--- config.mk ---
export PLATFORM = asap7
export DESIGN_NAME = l1_writeback_bus_master_flat
export DESIGN_NICKNAME = d
export VERILOG_FILES = /design/src/rtl/l1_writeback_bus_master_if.sv /design/src/rtl/l1_writeback_bus_master.sv /design/src/flat_wrapper.sv
export SDC_FILE = /design/constraint.sdc
export NUM_CORES = 1
export LEC_CHECK = 0
export ABC_AREA = 1
export ABC_CLOCK_PERIOD_IN_PS = 1260
export BUFFER_PORTS_ARGS = -buffer_cell BUFx3_ASAP7_75t_R
export CELL_PAD_IN_SITES_DETAIL_PLACEMENT = 0
export CELL_PAD_IN_SITES_GLOBAL_PLACEMENT = 2
export CORE_ASPECT_RATIO = 1.75
export CORE_UTILIZATION = 42
export CORNER = BC
export DETAILED_ROUTE_END_ITERATION = 16
export PLACE_DENSITY_LB_ADDON = 0.1
export SYNTH_ARGS = -nofsm -noshare
export SYNTH_HDL_FRONTEND = slang
export SYNTH_SLANG_ARGS = --single-unit
--- constraint.sdc ---
# times in ps, capacitances in fF
create_clock -name clk -period 1260 [get_ports clk]
set_clock_uncertainty 15 [all_clocks]
set_input_delay 126 -clock clk [delete_from_list [all_inputs] [get_ports clk]]
set_output_delay 126 -clock clk [all_outputs]
set_load 2 [all_outputs]
--- src/rtl/l1_writeback_bus_master_if.sv ---
// Writeback bus bundle: two per-core L1 writeback request channels on the
// accept side and the registered flush pulse presented to the L2.
interface l1_writeback_bus_master_if;
    logic        wb0_valid;
    logic [31:0] wb0_address;
    logic [31:0] wb0_data;
    logic        wb0_ready;
    logic        wb1_valid;
    logic [31:0] wb1_address;
    logic [31:0] wb1_data;
    logic        wb1_ready;
    logic        l2_stall;
    logic        flush;
    logic [31:0] bus_address_out;
    logic [23:0] bus_tag_out;
    logic [31:0] bus_data_out;

    modport master (
        input  wb0_valid, wb0_address, wb0_data,
        output wb0_ready,
        input  wb1_valid, wb1_address, wb1_data,
        output wb1_ready,
        input  l2_stall,
        output flush, bus_address_out, bus_tag_out, bus_data_out
    );

    modport slave (
        output wb0_valid, wb0_address, wb0_data,
        input  wb0_ready,
        output wb1_valid, wb1_address, wb1_data,
        input  wb1_ready,
        output l2_stall,
        input  flush, bus_address_out, bus_tag_out, bus_data_out
    );
endinterface

--- src/rtl/l1_writeback_bus_master.sv ---
// L1->L2 writeback bus master: round-robin accept from two cores, a
// write-merging FIFO, and a two-state issue FSM that emits one flush pulse
// per buffered word.
module l1_writeback_bus_master #(
    parameter int FIFO_DEPTH = 4,
    parameter int CNT_W      = 16
) (
    input  logic                          clk,
    input  logic                          reset,
    l1_writeback_bus_master_if.master     bus,
    output logic [$clog2(FIFO_DEPTH):0]   fifo_count,
    output logic                          idle,
    output logic [CNT_W-1:0]              wb_issued
);
    localparam int PTR_W = $clog2(FIFO_DEPTH);
    localparam int CW    = PTR_W + 1;

    typedef enum logic {IDLE, SEND} state_t;

    state_t state, state_next;

    logic [29:0]      entry_addr [FIFO_DEPTH];
    logic [31:0]      entry_data [FIFO_DEPTH];
    logic             entry_core [FIFO_DEPTH];
    logic [PTR_W-1:0] head, tail;
    logic [CW-1:0]    count, count_next;
    logic             rr;

    logic             full, grant0, grant1, accept, pop, push_new;
    logic             in_core;
    logic [29:0]      in_addr;
    logic [31:0]      in_data;
    logic             merge_hit;
    logic [PTR_W-1:0] merge_idx;
    logic             unused_low_bits;

    // Word-address bits [1:0] carry no information on this bus.
    assign unused_low_bits = ^{bus.wb0_address[1:0], bus.wb1_address[1:0]};

    assign full     = (count == CW'(FIFO_DEPTH));
    assign pop      = (count != '0) && !bus.l2_stall;

    // Pick the single core allowed to hand over a word this cycle.
    always_comb begin
        grant0 = 1'b0;
        grant1 = 1'b0;
        if (bus.wb0_valid && bus.wb1_valid) begin
            if (rr) grant1 = 1'b1;
            else    grant0 = 1'b1;
        end else begin
            grant0 = bus.wb0_valid;
            grant1 = bus.wb1_valid;
        end
    end

    assign bus.wb0_ready = grant0 && !full;
    assign bus.wb1_ready = grant1 && !full;
    assign accept        = bus.wb0_ready || bus.wb1_ready;
    assign in_core       = bus.wb1_ready;
    assign in_addr       = bus.wb1_ready ? bus.wb1_address[31:2] : bus.wb0_address[31:2];
    assign in_data       = bus.wb1_ready ? bus.wb1_data : bus.wb0_data;

    // Search buffered entries (skipping a head leaving this cycle) for the same word.
    always_comb begin
        merge_hit = 1'b0;
        merge_idx = '0;
        for (int k = 0; k < FIFO_DEPTH; k++) begin
            if (!merge_hit && (CW'(k) < count) && !(pop && (k == 0))
                && (entry_addr[head + PTR_W'(k)] == in_addr)) begin
                merge_hit = 1'b1;
                merge_idx = head + PTR_W'(k);
            end
        end
    end

    assign push_new   = accept && !merge_hit;
    assign count_next = count + CW'(push_new) - CW'(pop);

    // FIFO storage, pointers, occupancy and round-robin pointer.
    always_ff @(posedge clk) begin
        if (reset) begin
            head  <= '0;
            tail  <= '0;
            count <= '0;
            rr    <= 1'b0;
        end else begin
            if (accept && merge_hit) begin
                entry_data[merge_idx] <= in_data;
                entry_core[merge_idx] <= in_core;
            end else if (accept) begin
                entry_addr[tail] <= in_addr;
                entry_data[tail] <= in_data;
                entry_core[tail] <= in_core;
                tail             <= tail + 1'b1;
            end
            if (pop) head <= head + 1'b1;
            count <= count_next;
            if (accept && (in_core == rr)) rr <= ~rr;
        end
    end

    // Bus output registers and issue counter load on every pop.
    always_ff @(posedge clk) begin
        if (reset) begin
            bus.bus_address_out <= '0;
            bus.bus_tag_out     <= '0;
            bus.bus_data_out    <= '0;
            wb_issued           <= '0;
        end else if (pop) begin
            bus.bus_address_out <= {entry_addr[head], 2'b00};
            bus.bus_tag_out     <= {entry_addr[head][29:7], entry_core[head]};
            bus.bus_data_out    <= entry_data[head];
            wb_issued           <= wb_issued + 1'b1;
        end
    end

    // Issue FSM state register.
    always_ff @(posedge clk) begin
        if (reset) state <= IDLE;
        else       state <= state_next;
    end

    // Issue FSM next state and flush pulse; a pop always lands in SEND.
    always_comb begin
        state_next = state;
        bus.flush  = 1'b0;
        case (state)
            IDLE: begin
                if (pop) state_next = SEND;
            end
            SEND: begin
                bus.flush  = 1'b1;
                state_next = pop ? SEND : IDLE;
            end
            default: state_next = IDLE;
        endcase
    end

    assign fifo_count = count;
    assign idle       = (count == '0) && (state == IDLE);
endmodule
--- src/flat_wrapper.sv ---
// flat-port wrapper written by rule: the top's interface ports become plain ports
module l1_writeback_bus_master_flat 
#(
    parameter int FIFO_DEPTH = 4,
    parameter int CNT_W      = 16
)
  (clk, reset, fifo_count, idle, wb_issued, bus_wb0_valid, bus_wb0_address, bus_wb0_data, bus_wb0_ready, bus_wb1_valid, bus_wb1_address, bus_wb1_data, bus_wb1_ready, bus_l2_stall, bus_flush, bus_bus_address_out, bus_bus_tag_out, bus_bus_data_out);
  l1_writeback_bus_master_if bus_i ();
  input  logic clk;
  input  logic reset;
  output logic [$clog2(FIFO_DEPTH):0] fifo_count;
  output logic idle;
  output logic [CNT_W-1:0] wb_issued;
  input wire logic [$bits(bus_i.wb0_valid)-1:0] bus_wb0_valid;
  input wire logic [$bits(bus_i.wb0_address)-1:0] bus_wb0_address;
  input wire logic [$bits(bus_i.wb0_data)-1:0] bus_wb0_data;
  output wire logic [$bits(bus_i.wb0_ready)-1:0] bus_wb0_ready;
  input wire logic [$bits(bus_i.wb1_valid)-1:0] bus_wb1_valid;
  input wire logic [$bits(bus_i.wb1_address)-1:0] bus_wb1_address;
  input wire logic [$bits(bus_i.wb1_data)-1:0] bus_wb1_data;
  output wire logic [$bits(bus_i.wb1_ready)-1:0] bus_wb1_ready;
  input wire logic [$bits(bus_i.l2_stall)-1:0] bus_l2_stall;
  output wire logic [$bits(bus_i.flush)-1:0] bus_flush;
  output wire logic [$bits(bus_i.bus_address_out)-1:0] bus_bus_address_out;
  output wire logic [$bits(bus_i.bus_tag_out)-1:0] bus_bus_tag_out;
  output wire logic [$bits(bus_i.bus_data_out)-1:0] bus_bus_data_out;
  assign bus_i.wb0_valid = bus_wb0_valid;
  assign bus_i.wb0_address = bus_wb0_address;
  assign bus_i.wb0_data = bus_wb0_data;
  assign bus_wb0_ready = bus_i.wb0_ready;
  assign bus_i.wb1_valid = bus_wb1_valid;
  assign bus_i.wb1_address = bus_wb1_address;
  assign bus_i.wb1_data = bus_wb1_data;
  assign bus_wb1_ready = bus_i.wb1_ready;
  assign bus_i.l2_stall = bus_l2_stall;
  assign bus_flush = bus_i.flush;
  assign bus_bus_address_out = bus_i.bus_address_out;
  assign bus_bus_tag_out = bus_i.bus_tag_out;
  assign bus_bus_data_out = bus_i.bus_data_out;
  l1_writeback_bus_master #(.FIFO_DEPTH(FIFO_DEPTH), .CNT_W(CNT_W)) u_core (.clk(clk), .reset(reset), .bus(bus_i), .fifo_count(fifo_count), .idle(idle), .wb_issued(wb_issued));
endmodule
Word-level counts from Yosys, hierarchy flattened

Memory sizes are Yosys's and may differ from the RTL's. A register that Yosys moved wholly into a read port is not among the register bits.
Index checks and enable logic that the tools add are counted.

Register bits: 79
Latch bits: 0
RAM bits: 252
ROM bits: 0
Input port bits: 133
Output and inout port bits: 111
Memories: 3

Add/sub/neg operators: 7
$mul: 0
Divide/modulo/power cells: 0
Order comparisons: 4
Equality and inequality tests: 6
Shift-type cells: 0
Multiplexer cells: 31
Bitwise gates (word level): 3
Reduce and logical (&&, ||, !) cells: 29

Memories:

| memory            | words | bits a word | rd ports | clocked after memory_dff | write ports | RTL line                      | text |
|---|---|---|---|---|---|---|---|
| u_core.entry_data | 4     | 32          | 1        | 1                        | 1           | l1_writeback_bus_master.sv:23 | `logic [31:0] entry_data [FIFO_DEPTH];` |
| u_core.entry_addr | 4     | 30          | 4        | 1                        | 1           | l1_writeback_bus_master.sv:22 | `logic [29:0] entry_addr [FIFO_DEPTH];` |
| u_core.entry_core | 4     | 1           | 1        | 1                        | 1           | l1_writeback_bus_master.sv:24 | `logic entry_core [FIFO_DEPTH];` |

Operators by type and width:

| kind                                                       | number |
|---|---|
| == test 30 bit                                             | 4 |
| two-way mux 32 bit                                         | 2 |
| OR reduction 32 bit                                        | 1 |
| two-way mux 30 bit                                         | 1 |
| two-way mux 1 bit                                          | 20 |
| adder 16 x 1 -> 16 bit (second input constant)             | 1 |
| logical AND 1 bit                                          | 16 |
| two-way mux 2 bit                                          | 8 |
| zero test 1 bit                                            | 7 |
| less-than comparator 1 x 3 -> 1 bit (first input constant) | 2 |
| less-than comparator 2 x 3 -> 1 bit (first input constant) | 2 |
| adder 2 x 1 -> 2 bit (second input constant)               | 2 |
| adder 2 bit (second input constant)                        | 2 |
| adder 3 x 1 -> 3 bit                                       | 1 |
| == test 3 bit (second input constant)                      | 1 |
| zero test 3 bit                                            | 1 |
| NOT 1 bit                                                  | 3 |
| nonzero test 3 bit                                         | 1 |
| subtractor 3 x 1 -> 3 bit                                  | 1 |
| AND reduction 2 bit                                        | 1 |
| == test 1 bit                                              | 1 |
| logical OR 1 bit                                           | 1 |
| OR reduction 1 bit                                         | 1 |

Depth between registers and ports, before layout

Gate-level depths: netlist (run 1).

Depth after elaboration: 25
Mapped depth: 26
Depth with buffers taken out: 21

Worst setup path after synthesis (run 1)

No wires, ideal clock.

Kind: input to register
Start: in bus_wb1_valid
End: mem u_core.entry_data[2][2]
Library setup time: 15.4 ps
Arrival time: 461.2 ps
Required time: 1229.6 ps
Setup slack: 768.5 ps
Stages on the path: 24
Path buffers: 5
Cells stage by stage: INVx1 > AOI21x1 > BUFx6f > NAND2x2 > BUFx3 > BUFx4f > OAI21x1 > NOR2x1 > NOR2x1 > NAND2x1 > NOR2x1 > NAND2x1 > NOR2x1 > NAND2x1 > NAND3x1 > NOR2x1 > NOR2x1 > NAND2x1 > AOI21x1 > NAND2x1 > BUFx4f > BUFx3 > OAI21x1 > NAND2x1

Longest elaborated chain between the ends: 25
Elaborated cells between the ends (all ways): 42
Those cells by class: 4 x eq/ne; 22 x mux; 16 x reduce/logical

Ends and longest elaborated chain:

| what                                                             | RTL line                      | text |
|---|---|---|
| start, declared                                                  | flat_wrapper.sv:18            | `input wire logic [$bits(bus_i.wb1_valid)-1:0] bus_wb1_valid;` |
| logical AND 1 bit                                                | l1_writeback_bus_master.sv:47 | `if (bus.wb0_valid && bus.wb1_valid) begin` |
| two-way mux 1 bit                                                | l1_writeback_bus_master.sv:47 |  |
| logical AND 1 bit                                                | l1_writeback_bus_master.sv:57 | `assign bus.wb1_ready = grant1 && !full;` |
| two-way mux 30 bit                                               | l1_writeback_bus_master.sv:60 | `assign in_addr = bus.wb1_ready ? bus.wb1_address[31:2] : bus.wb0_address[31:2];` |
| == test 30 bit                                                   | l1_writeback_bus_master.sv:69 | `&& (entry_addr[head + PTR_W'(k)] == in_addr)) begin` |
| logical AND 1 bit                                                | l1_writeback_bus_master.sv:69 |  |
| two-way mux 1 bit                                                | l1_writeback_bus_master.sv:68 | `if (!merge_hit && (CW'(k) < count) && !(pop && (k == 0))` |
| zero test 1 bit                                                  | l1_writeback_bus_master.sv:68 |  |
| (+9 left out)                                                    | n/a                           |  |
| logical AND 1 bit                                                | l1_writeback_bus_master.sv:69 |  |
| two-way mux 1 bit                                                | l1_writeback_bus_master.sv:68 |  |
| logical AND 1 bit                                                | l1_writeback_bus_master.sv:87 | `if (accept && merge_hit) begin` |
| two-way mux 1 bit                                                | l1_writeback_bus_master.sv:87 |  |
| two-way mux 1 bit                                                | l1_writeback_bus_master.sv:81 | `if (reset) begin` |
| two-way mux 1 bit (implied by the code)                          | l1_writeback_bus_master.sv:92 | `entry_data[tail] <= in_data;` |
| OR reduction 32 bit (no line)                                    | n/a                           |  |
| two-way mux 2 bit (no line) or two-way mux 1 bit (tied branches) | n/a                           |  |
| end, declared                                                    | l1_writeback_bus_master.sv:23 |  |

Parallel ways exist; a longest one is shown, timed or not.

Worst setup path in the final report (run 1)

Start: reg u_core.head[0]
End: mem u_core.entry_data[0][15]

Longest elaborated chain between the ends: 19
Elaborated cells between the ends (all ways): 31
Those cells by class: 3 x add/sub; 3 x eq/ne; 15 x mux; 9 x reduce/logical; 1 x memory

Ends and longest elaborated chain:

| what                                                             | RTL line                                                     | text |
|---|---|---|
| start, declared                                                  | l1_writeback_bus_master.sv:25                                | `logic [PTR_W-1:0] head, tail;` |
| start signal, assigned                                           | l1_writeback_bus_master.sv:96                                | `if (pop) head <= head + 1'b1;` |
| adder 2 x 1 -> 2 bit                                             | l1_writeback_bus_master.sv:69, l1_writeback_bus_master.sv:71 |  |
| memory (4 x 30 bit)                                              | n/a                                                          |  |
| == test 30 bit                                                   | l1_writeback_bus_master.sv:69                                |  |
| logical AND 1 bit                                                | l1_writeback_bus_master.sv:69                                |  |
| two-way mux 1 bit                                                | l1_writeback_bus_master.sv:68                                |  |
| zero test 1 bit                                                  | l1_writeback_bus_master.sv:68                                |  |
| logical AND 1 bit                                                | l1_writeback_bus_master.sv:68                                |  |
| logical AND 1 bit                                                | l1_writeback_bus_master.sv:69                                |  |
| (+3 left out)                                                    | n/a                                                          |  |
| logical AND 1 bit                                                | l1_writeback_bus_master.sv:69                                |  |
| two-way mux 1 bit                                                | l1_writeback_bus_master.sv:68                                |  |
| logical AND 1 bit                                                | l1_writeback_bus_master.sv:87                                |  |
| two-way mux 1 bit                                                | l1_writeback_bus_master.sv:87                                |  |
| two-way mux 1 bit                                                | l1_writeback_bus_master.sv:81                                |  |
| two-way mux 1 bit (implied by the code)                          | l1_writeback_bus_master.sv:92                                |  |
| OR reduction 32 bit (no line)                                    | n/a                                                          |  |
| two-way mux 2 bit (no line) or two-way mux 1 bit (tied branches) | n/a                                                          |  |

Parallel ways exist; a longest one is shown, timed or not.

==> impl_metrics.json, run 1 <==
{
  "status": "complete, no violations",
  "drive_gt1_share_pct": 14.23,
  "period_needed_ps": 834.5,
  "tightestPinTransition_ps": 277.3,
  "fp.dieArea_um2": 1233,
  "io_buffers": 237,
  "areaGrowthSynthToFinish_pct": 5.185,
  "combPwrFrac_pct": 67.5,
  "die_y_um": 45.70,
  "hold_buffers": 0,
  "postRouteAntennaNets": 0,
  "clockBufferDepth": 3,
  "core-area_um2": 1082,
  "clk_pin_slew_ps": 14,
  "yosysSeqAreaShare_pct": 21.76,
  "globalplace.congestion": 0.6544,
  "cts_tree": "built",
  "critPathRequiredTime_ps": 1298,
  "rsz0062_at_grt": "no",
  "grtUsageTotal_pct": 14.10,
  "cap_violations": 0,
  "powerDensity_nw_per_um2": 8679,
  "ys_top_cells_by_area": "DFFHQNx1 (22%), NOR2x1 (16%), NAND2x1 (14%)",
  "ys_ff_latch": 342,
  "power_mw": 4.185,
  "grt_max_degree": 77,
  "synth_top_area_cell": "DFFHQNx1",
  "pwr-share-seq_pct": 22.7,
  "diodes": 0,
  "crit_fanout": 47,
  "cts_sinks": 342,
  "dp_hpwl_mm": 11.54,
  "crit_type": "reg -> reg",
  "drc": 0,
  "r2r_cells": 20,
  "tns_ps": 0,
  "swShare_pct": 51.15,
  "syn_area_um2": 458.4,
  "power.leakage_nw": 296.3,
  "grt_remaining_overflow": 0,
  "pin_count": 244,
  "synth_top_cell_area_share_pct": 21.76,
  "postSynthCellCount": 4154,
  "wl_per_cell_um": 3.286,
  "postCtsSetupBuffers": 0,
  "initial_utilization_pct": 42.36,
  "drt-initial-drc-count": 387,
  "die_x_um": 26.97,
  "fin_nets": 4323,
  "h-tree-depth": 1,
  "drv_slew": 0,
  "routed_wl_mm": 14.87,
  "ir_worst_vdd_uv": 2920,
  "cts_made_buffers": 20,
  "grt_pass1_vias": 30720,
  "yosysUniqueCellTypes": 38,
  "regToRegStartpoint": "u_core.head[0]",
  "yosysWarnings": 1,
  "rows": 161,
  "root_buffer": "BUFx16f",
  "slew-limit-headroom_pct": 13.36,
  "end_kind": "flop",
  "synth.avg_cell_area_um2": 0.1103,
  "setup_violations": 0,
  "start_kind": "flop",
  "hold_path_end": "u_core.entry_data[2][25]",
  "min_from": "u_core.entry_data[2][25]",
  "fmax_mhz": 1198,
  "min_path_type": "reg -> reg",
  "vias": 34640,
  "fin_crit_sh_pct": 66.23,
  "vias_per_cell": 7.656,
  "r2r_slack_ps": 425,
  "finalHoldViolations": 0,
  "cts_resized": 0,
  "r2r_end": "u_core.entry_data[0][15]",
  "netSwitchingPower_mw": 2.140,
  "grt_pass1_wl_mm": 20.67,
  "clkLatencyLatePin_ps": 72,
  "intPower_mw": 2.044,
  "clock_power_share_pct": 9.9,
  "firstDrtPassIters": 5,
  "holdPathStages": 3,
  "cp_data_arrival_time_ps": 873
}
==> placed cells by master, fill, tap and decap left out, types with 3 or more instances in the layout <==
cell type | Yosys | routed
DFFHQNx1 | 342 | 339
BUFx16f | 0 | 4
BUFx6f | 20 | 12
BUFx12 | 0 | 3
OAI22x1 | 43 | 43
NOR2x2 | 2 | 6
INVx2 | 4 | 6
XNOR2x2 | 25 | 26
NAND2x1 | 710 | 708
AOI22x1 | 10 | 10
XOR2x2 | 55 | 55
AO21x1 | 317 | 317
AND3x1 | 51 | 49
BUFx4f | 14 | 6
AOI211x1 | 4 | 4
OR2x2 | 4 | 4
OAI21x1 | 495 | 495
BUFx3 | 53 | 266
NOR3x1 | 17 | 17
AOI21x1 | 104 | 104
NAND2x2 | 9 | 11
INVx1 | 465 | 462
NAND3x1 | 190 | 190
BUFx24 | 0 | 19
AND4x1 | 4 | 4
OA21x2 | 78 | 78
AO221x1 | 32 | 32
NOR2x1 | 831 | 827
AND2x2 | 85 | 85
==> worst max-delay path by stage <==
stage	start	slack, ps	end	cells past startpoint
final	u_core.head[0]	425	u_core.entry_data[0][15]	20
after floorplan	bus_wb1_valid	768	u_core.entry_data[2][2]	24
after global routing	u_core.head[0]	398	u_core.entry_data[0][15]	20
after CTS	u_core.head[0]	478	u_core.entry_data[0][15]	20
after global placement	bus_wb0_valid	437	u_core.entry_data[0][15]	21
after detailed placement	bus_wb0_valid	430	u_core.entry_data[1][3]	22
==> synthesized netlist by cell type (all sizes together) <==
master and instances:
AND2 85, AND3 51, AND4 4, AO21 317
AO221 32, AO32 1, AOI21 104, AOI211 4
AOI22 10, BUF 266, DFFHQN 342, INV 471
NAND2 719, NAND3 192, NOR2 833, NOR3 18
OA21 78, OA211 2, OAI21 495, OAI22 43
OR2 4, TIELO 1, XNOR2 26, XOR2 56
==> per-layer routing <==
metal	routed length (um)	global-route usage, %	up-vias
M1	-	-	13280
M2	5064	27.06	19850
M3	8518	34.60	1317
M4	708	1.838	194
M5	580	3.623	0
M6	0	0	0
M7	0	0	-
==> worst max-delay path, stage by stage (launching register included) <==
cell and delay, ps:
DFFHQNx3 71, XNOR2x2 83, BUFx3 47, NAND2x1 43, NAND2x1 27, INVx1 19, NAND2x1 9, NAND2x1 13
NOR2x1 15, NAND2x1 14, NOR2x1 13, NAND2x1 13, NOR2x1 13, NOR3x1 20, NAND3x1 17, NOR2x1 16
NOR2x2 42, INVx5 51, BUFx6f 41, OAI21x1 12, NAND2x1 15
==> logic make-up after synthesis <==
group | share of synthesized area, %
flip-flops | 21.76
buffers and inverters | 9.444
XOR/XNOR | 2.875
AND/OR/NAND/NOR | 39.95
AO/OA/AOI/OAI | 25.96
other | 0.009542
==> power by group through the flow <==
stage	Combinational [mW]	Clock [mW]	Sequential, mW
after floorplan	2.38	0	0.925
after global placement	2.79	0	0.965
after detailed placement	2.80	0	0.965
after CTS	2.81	0.419	0.950
after global routing	2.93	0.429	0.962
final	2.82	0.413	0.949
==> stage by stage <==
stage          cells  hold WS (ps)  setup WS [ps]  util [%]  cell area, um^2
5_1_grt         4525         29.54          398.4     44.55            482.1
3_5_place_dp    4489         27.80          429.9     43.51            470.8
3_3_place_gp    4489         27.56          436.5     43.51            470.8
6_report        4525         28.03          425.5     44.55            482.1
2_1_floorplan   4155         26.80          768.5         -            458.4
4_1_cts         4524         28.37          478.0     44.53            481.8
==> sequential cells by signal (all words and copies together), names as in the netlist, named ones only <==
signal                      flops
u_core.head                     2
u_core.wb_issued               16
u_core.bus.bus_data_out        32
u_core.bus.bus_tag_out          1
u_core.entry_addr             120
u_core.bus.bus_address_out     30
u_core.tail                     2
u_core.entry_core               4
u_core.entry_data             128
u_core.rr                       1
u_core.fifo_count               3
u_core.state                    1
==> layout make-up <==
cell class              instances  area [um^2]
clock buffers                  33        10.82
flip-flops and latches        342        99.79
tie cells                       2      0.08748
multi-input cells            3074        315.7
fillers                      6269        600.0
well taps                     322        9.390
inverters                     471        20.82
repair buffers                279        25.34
clock inverters                 2       0.2187
No activity file was read; power rests on OpenSTA's default activity.
==> run 2, diff against run 1 <==
Settings changed: ABC_CLOCK_PERIOD_IN_PS 1260 to 685, CORE_UTILIZATION 42 to 35.
Clock period 1260 ps to 685 ps, I/O delays scaled along.
==> impl_metrics.json, run 2 (synthesis gave the netlist of run 1 again) <==
{
  "firstDrtPassIters": 5,
  "globalplace.congestion": 0.7099,
  "setup_violations": 0,
  "largest_reg_flops": 128,
  "netSwitchingPower_mw": 4.004,
  "period_needed_ps": 613.3,
  "dp_hpwl_mm": 13.05,
  "cts_tree": "built",
  "clkLatencyLatePin_ps": 70,
  "clk_pin_slew_ps": 15,
  "crit_type": "reg -> reg",
  "powerDensity_nw_per_um2": 15740,
  "tightestPinTransition_ps": 237.7,
  "status": "complete, no violations",
  "r2r_slack_ps": 72,
  "top_regs": "u_core.entry_data x128, u_core.entry_addr x120, u_core.bus.bus_data_out x32",
  "vias_per_cell": 7.336,
  "grt_remaining_overflow": 0,
  "swShare_pct": 51.53,
  "postCtsSetupBuffers": 0,
  "crit_fanout": 28,
  "drive_gt1_share_pct": 15.67,
  "drv_slew": 0,
  "min_path_type": "in -> reg",
  "clock_power_share_pct": 9.9,
  "fin_crit_sh_pct": 89.53,
  "wl_per_cell_um": 3.420,
  "postRouteAntennaNets": 0,
  "initial_utilization_pct": 35.10,
  "vias": 34610,
  "intPower_mw": 3.766,
  "grt_max_degree": 53,
  "finalHoldViolations": 0,
  "areaGrowthSynthToFinish_pct": 7.713,
  "critPathRequiredTime_ps": 728,
  "die_y_um": 49.87,
  "cts_resized": 0,
  "clockBufferDepth": 3,
  "fp.dieArea_um2": 1464,
  "hold_buffers": 0,
  "grtUsageTotal_pct": 12.97,
  "rsz0062_at_grt": "no",
  "final_common_cell": "NOR2x1",
  "cap_violations": 0,
  "h-tree-depth": 1,
  "pwr-share-seq_pct": 22.3,
  "rows": 177,
  "pin_count": 244,
  "power.leakage_nw": 305.0,
  "diodes": 0,
  "cts_sinks": 342,
  "slew-limit-headroom_pct": 25.73,
  "routed_wl_mm": 16.14,
  "regMostFlops": "u_core.entry_data",
  "nFillCells": 7085,
  "fin_nets": 4396,
  "end_kind": "flop",
  "grt_pass1_wl_mm": 22.08,
  "ir_worst_vdd_uv": 6743,
  "layout_common_cells": "NOR2x1 (827), NAND2x1 (708), OAI21x1 (495), INVx1 (462), DFFHQNx1 (339)",
  "drt-initial-drc-count": 472,
  "fmax_mhz": 1631,
  "cp_data_arrival_time_ps": 656,
  "cts_made_buffers": 20,
  "core-area_um2": 1306,
  "die_x_um": 29.36,
  "grt_pass1_vias": 31210,
  "combPwrFrac_pct": 67.8,
  "start_kind": "flop",
  "drc": 0,
  "root_buffer": "BUFx16f",
  "power_mw": 7.771,
  "tns_ps": 0,
  "io_buffers": 237
}
## run 2: cell count changes in the layout (fill, tap and decap cells not counted), sizes merged
cell     change
BUF         +69
CKINVDC      +1
INV          +2
## run 2: per-layer routing
metal  routed length, um  vias to the layer above  track usage, %
M4                   616                      236           1.493
M3                  9223                     1051           31.77
M5                   696                        4           3.658
M7                    39                        -          0.2672
M2                  5560                    19890           24.69
M6                     1                        4               0
M1                     -                    13430               -
## run 2: through the flow
stage / cell area, um^2 / utilization [%] / cells / hold WS (ps) / setup slack (ps)
after floorplan: 458.4 / - / 4155 / 26.80 / 251.0
after global placement: 482.4 / 36.94 / 4684 / 27.49 / 81.83
after detailed placement: 482.4 / 36.94 / 4684 / 27.79 / 80.37
after CTS: 493.7 / 37.81 / 4718 / 4.397 / 93.05
after global routing: 493.7 / 37.81 / 4718 / 11.70 / 52.43
final: 493.7 / 37.81 / 4718 / 17.98 / 71.70
## run 2: final timing paths
check                                         startpoint                       end  depth (start not counted)
worst max-delay path                u_core.fifo_count[2]  u_core.entry_data[2][27]                         19
worst min-delay path                       bus_wb1_valid                 u_core.rr                          3
worst max register to register      u_core.fifo_count[2]  u_core.entry_data[2][27]                         19
worst min register to register  u_core.entry_data[3][18]  u_core.entry_data[3][18]                          3
## run 2: layout make-up
cell class / count / area, um^2 / area share, %
clock buffers: 29 / 10.60 / 2.147
clock inverters: 5 / 0.7144 / 0.1447
inverters: 471 / 20.82 / 4.217
multi-input cells: 3074 / 315.7 / 63.94
flip-flops and latches: 342 / 99.79 / 20.21
well taps: 443 / 12.92 / 2.616
tie cells: 2 / 0.08748 / 0.01772
repair buffers: 352 / 33.13 / 6.709
## run 2: critical path, cell delays in order (launching register included)
cell,delay [ps]
DFFHQNx1,62
INVx3,21
NAND3x2,42
NAND2x2,51
BUFx3,37
OAI21x1,40
XOR2x2,38
NAND2x1,8
NOR2x1,9
NAND2x1,8
NOR2x1,8
NAND2x1,16
NAND3x1,29
NOR3x2,21
NAND2x2,27
OAI21x1,23
NOR2x2,34
BUFx24,31
NAND3x1,14
NAND2x1,11
## run 2: power by group through the flow
stage               registers (mW)  logic [mW]  clock network (mW)
floorplan                     1.70        4.38                   0
global placement              1.76        5.26                   0
detailed placement            1.76        5.27                   0
CTS                           1.74        5.28               0.783
global route                  1.76        5.48               0.805
finish                        1.73        5.27               0.770
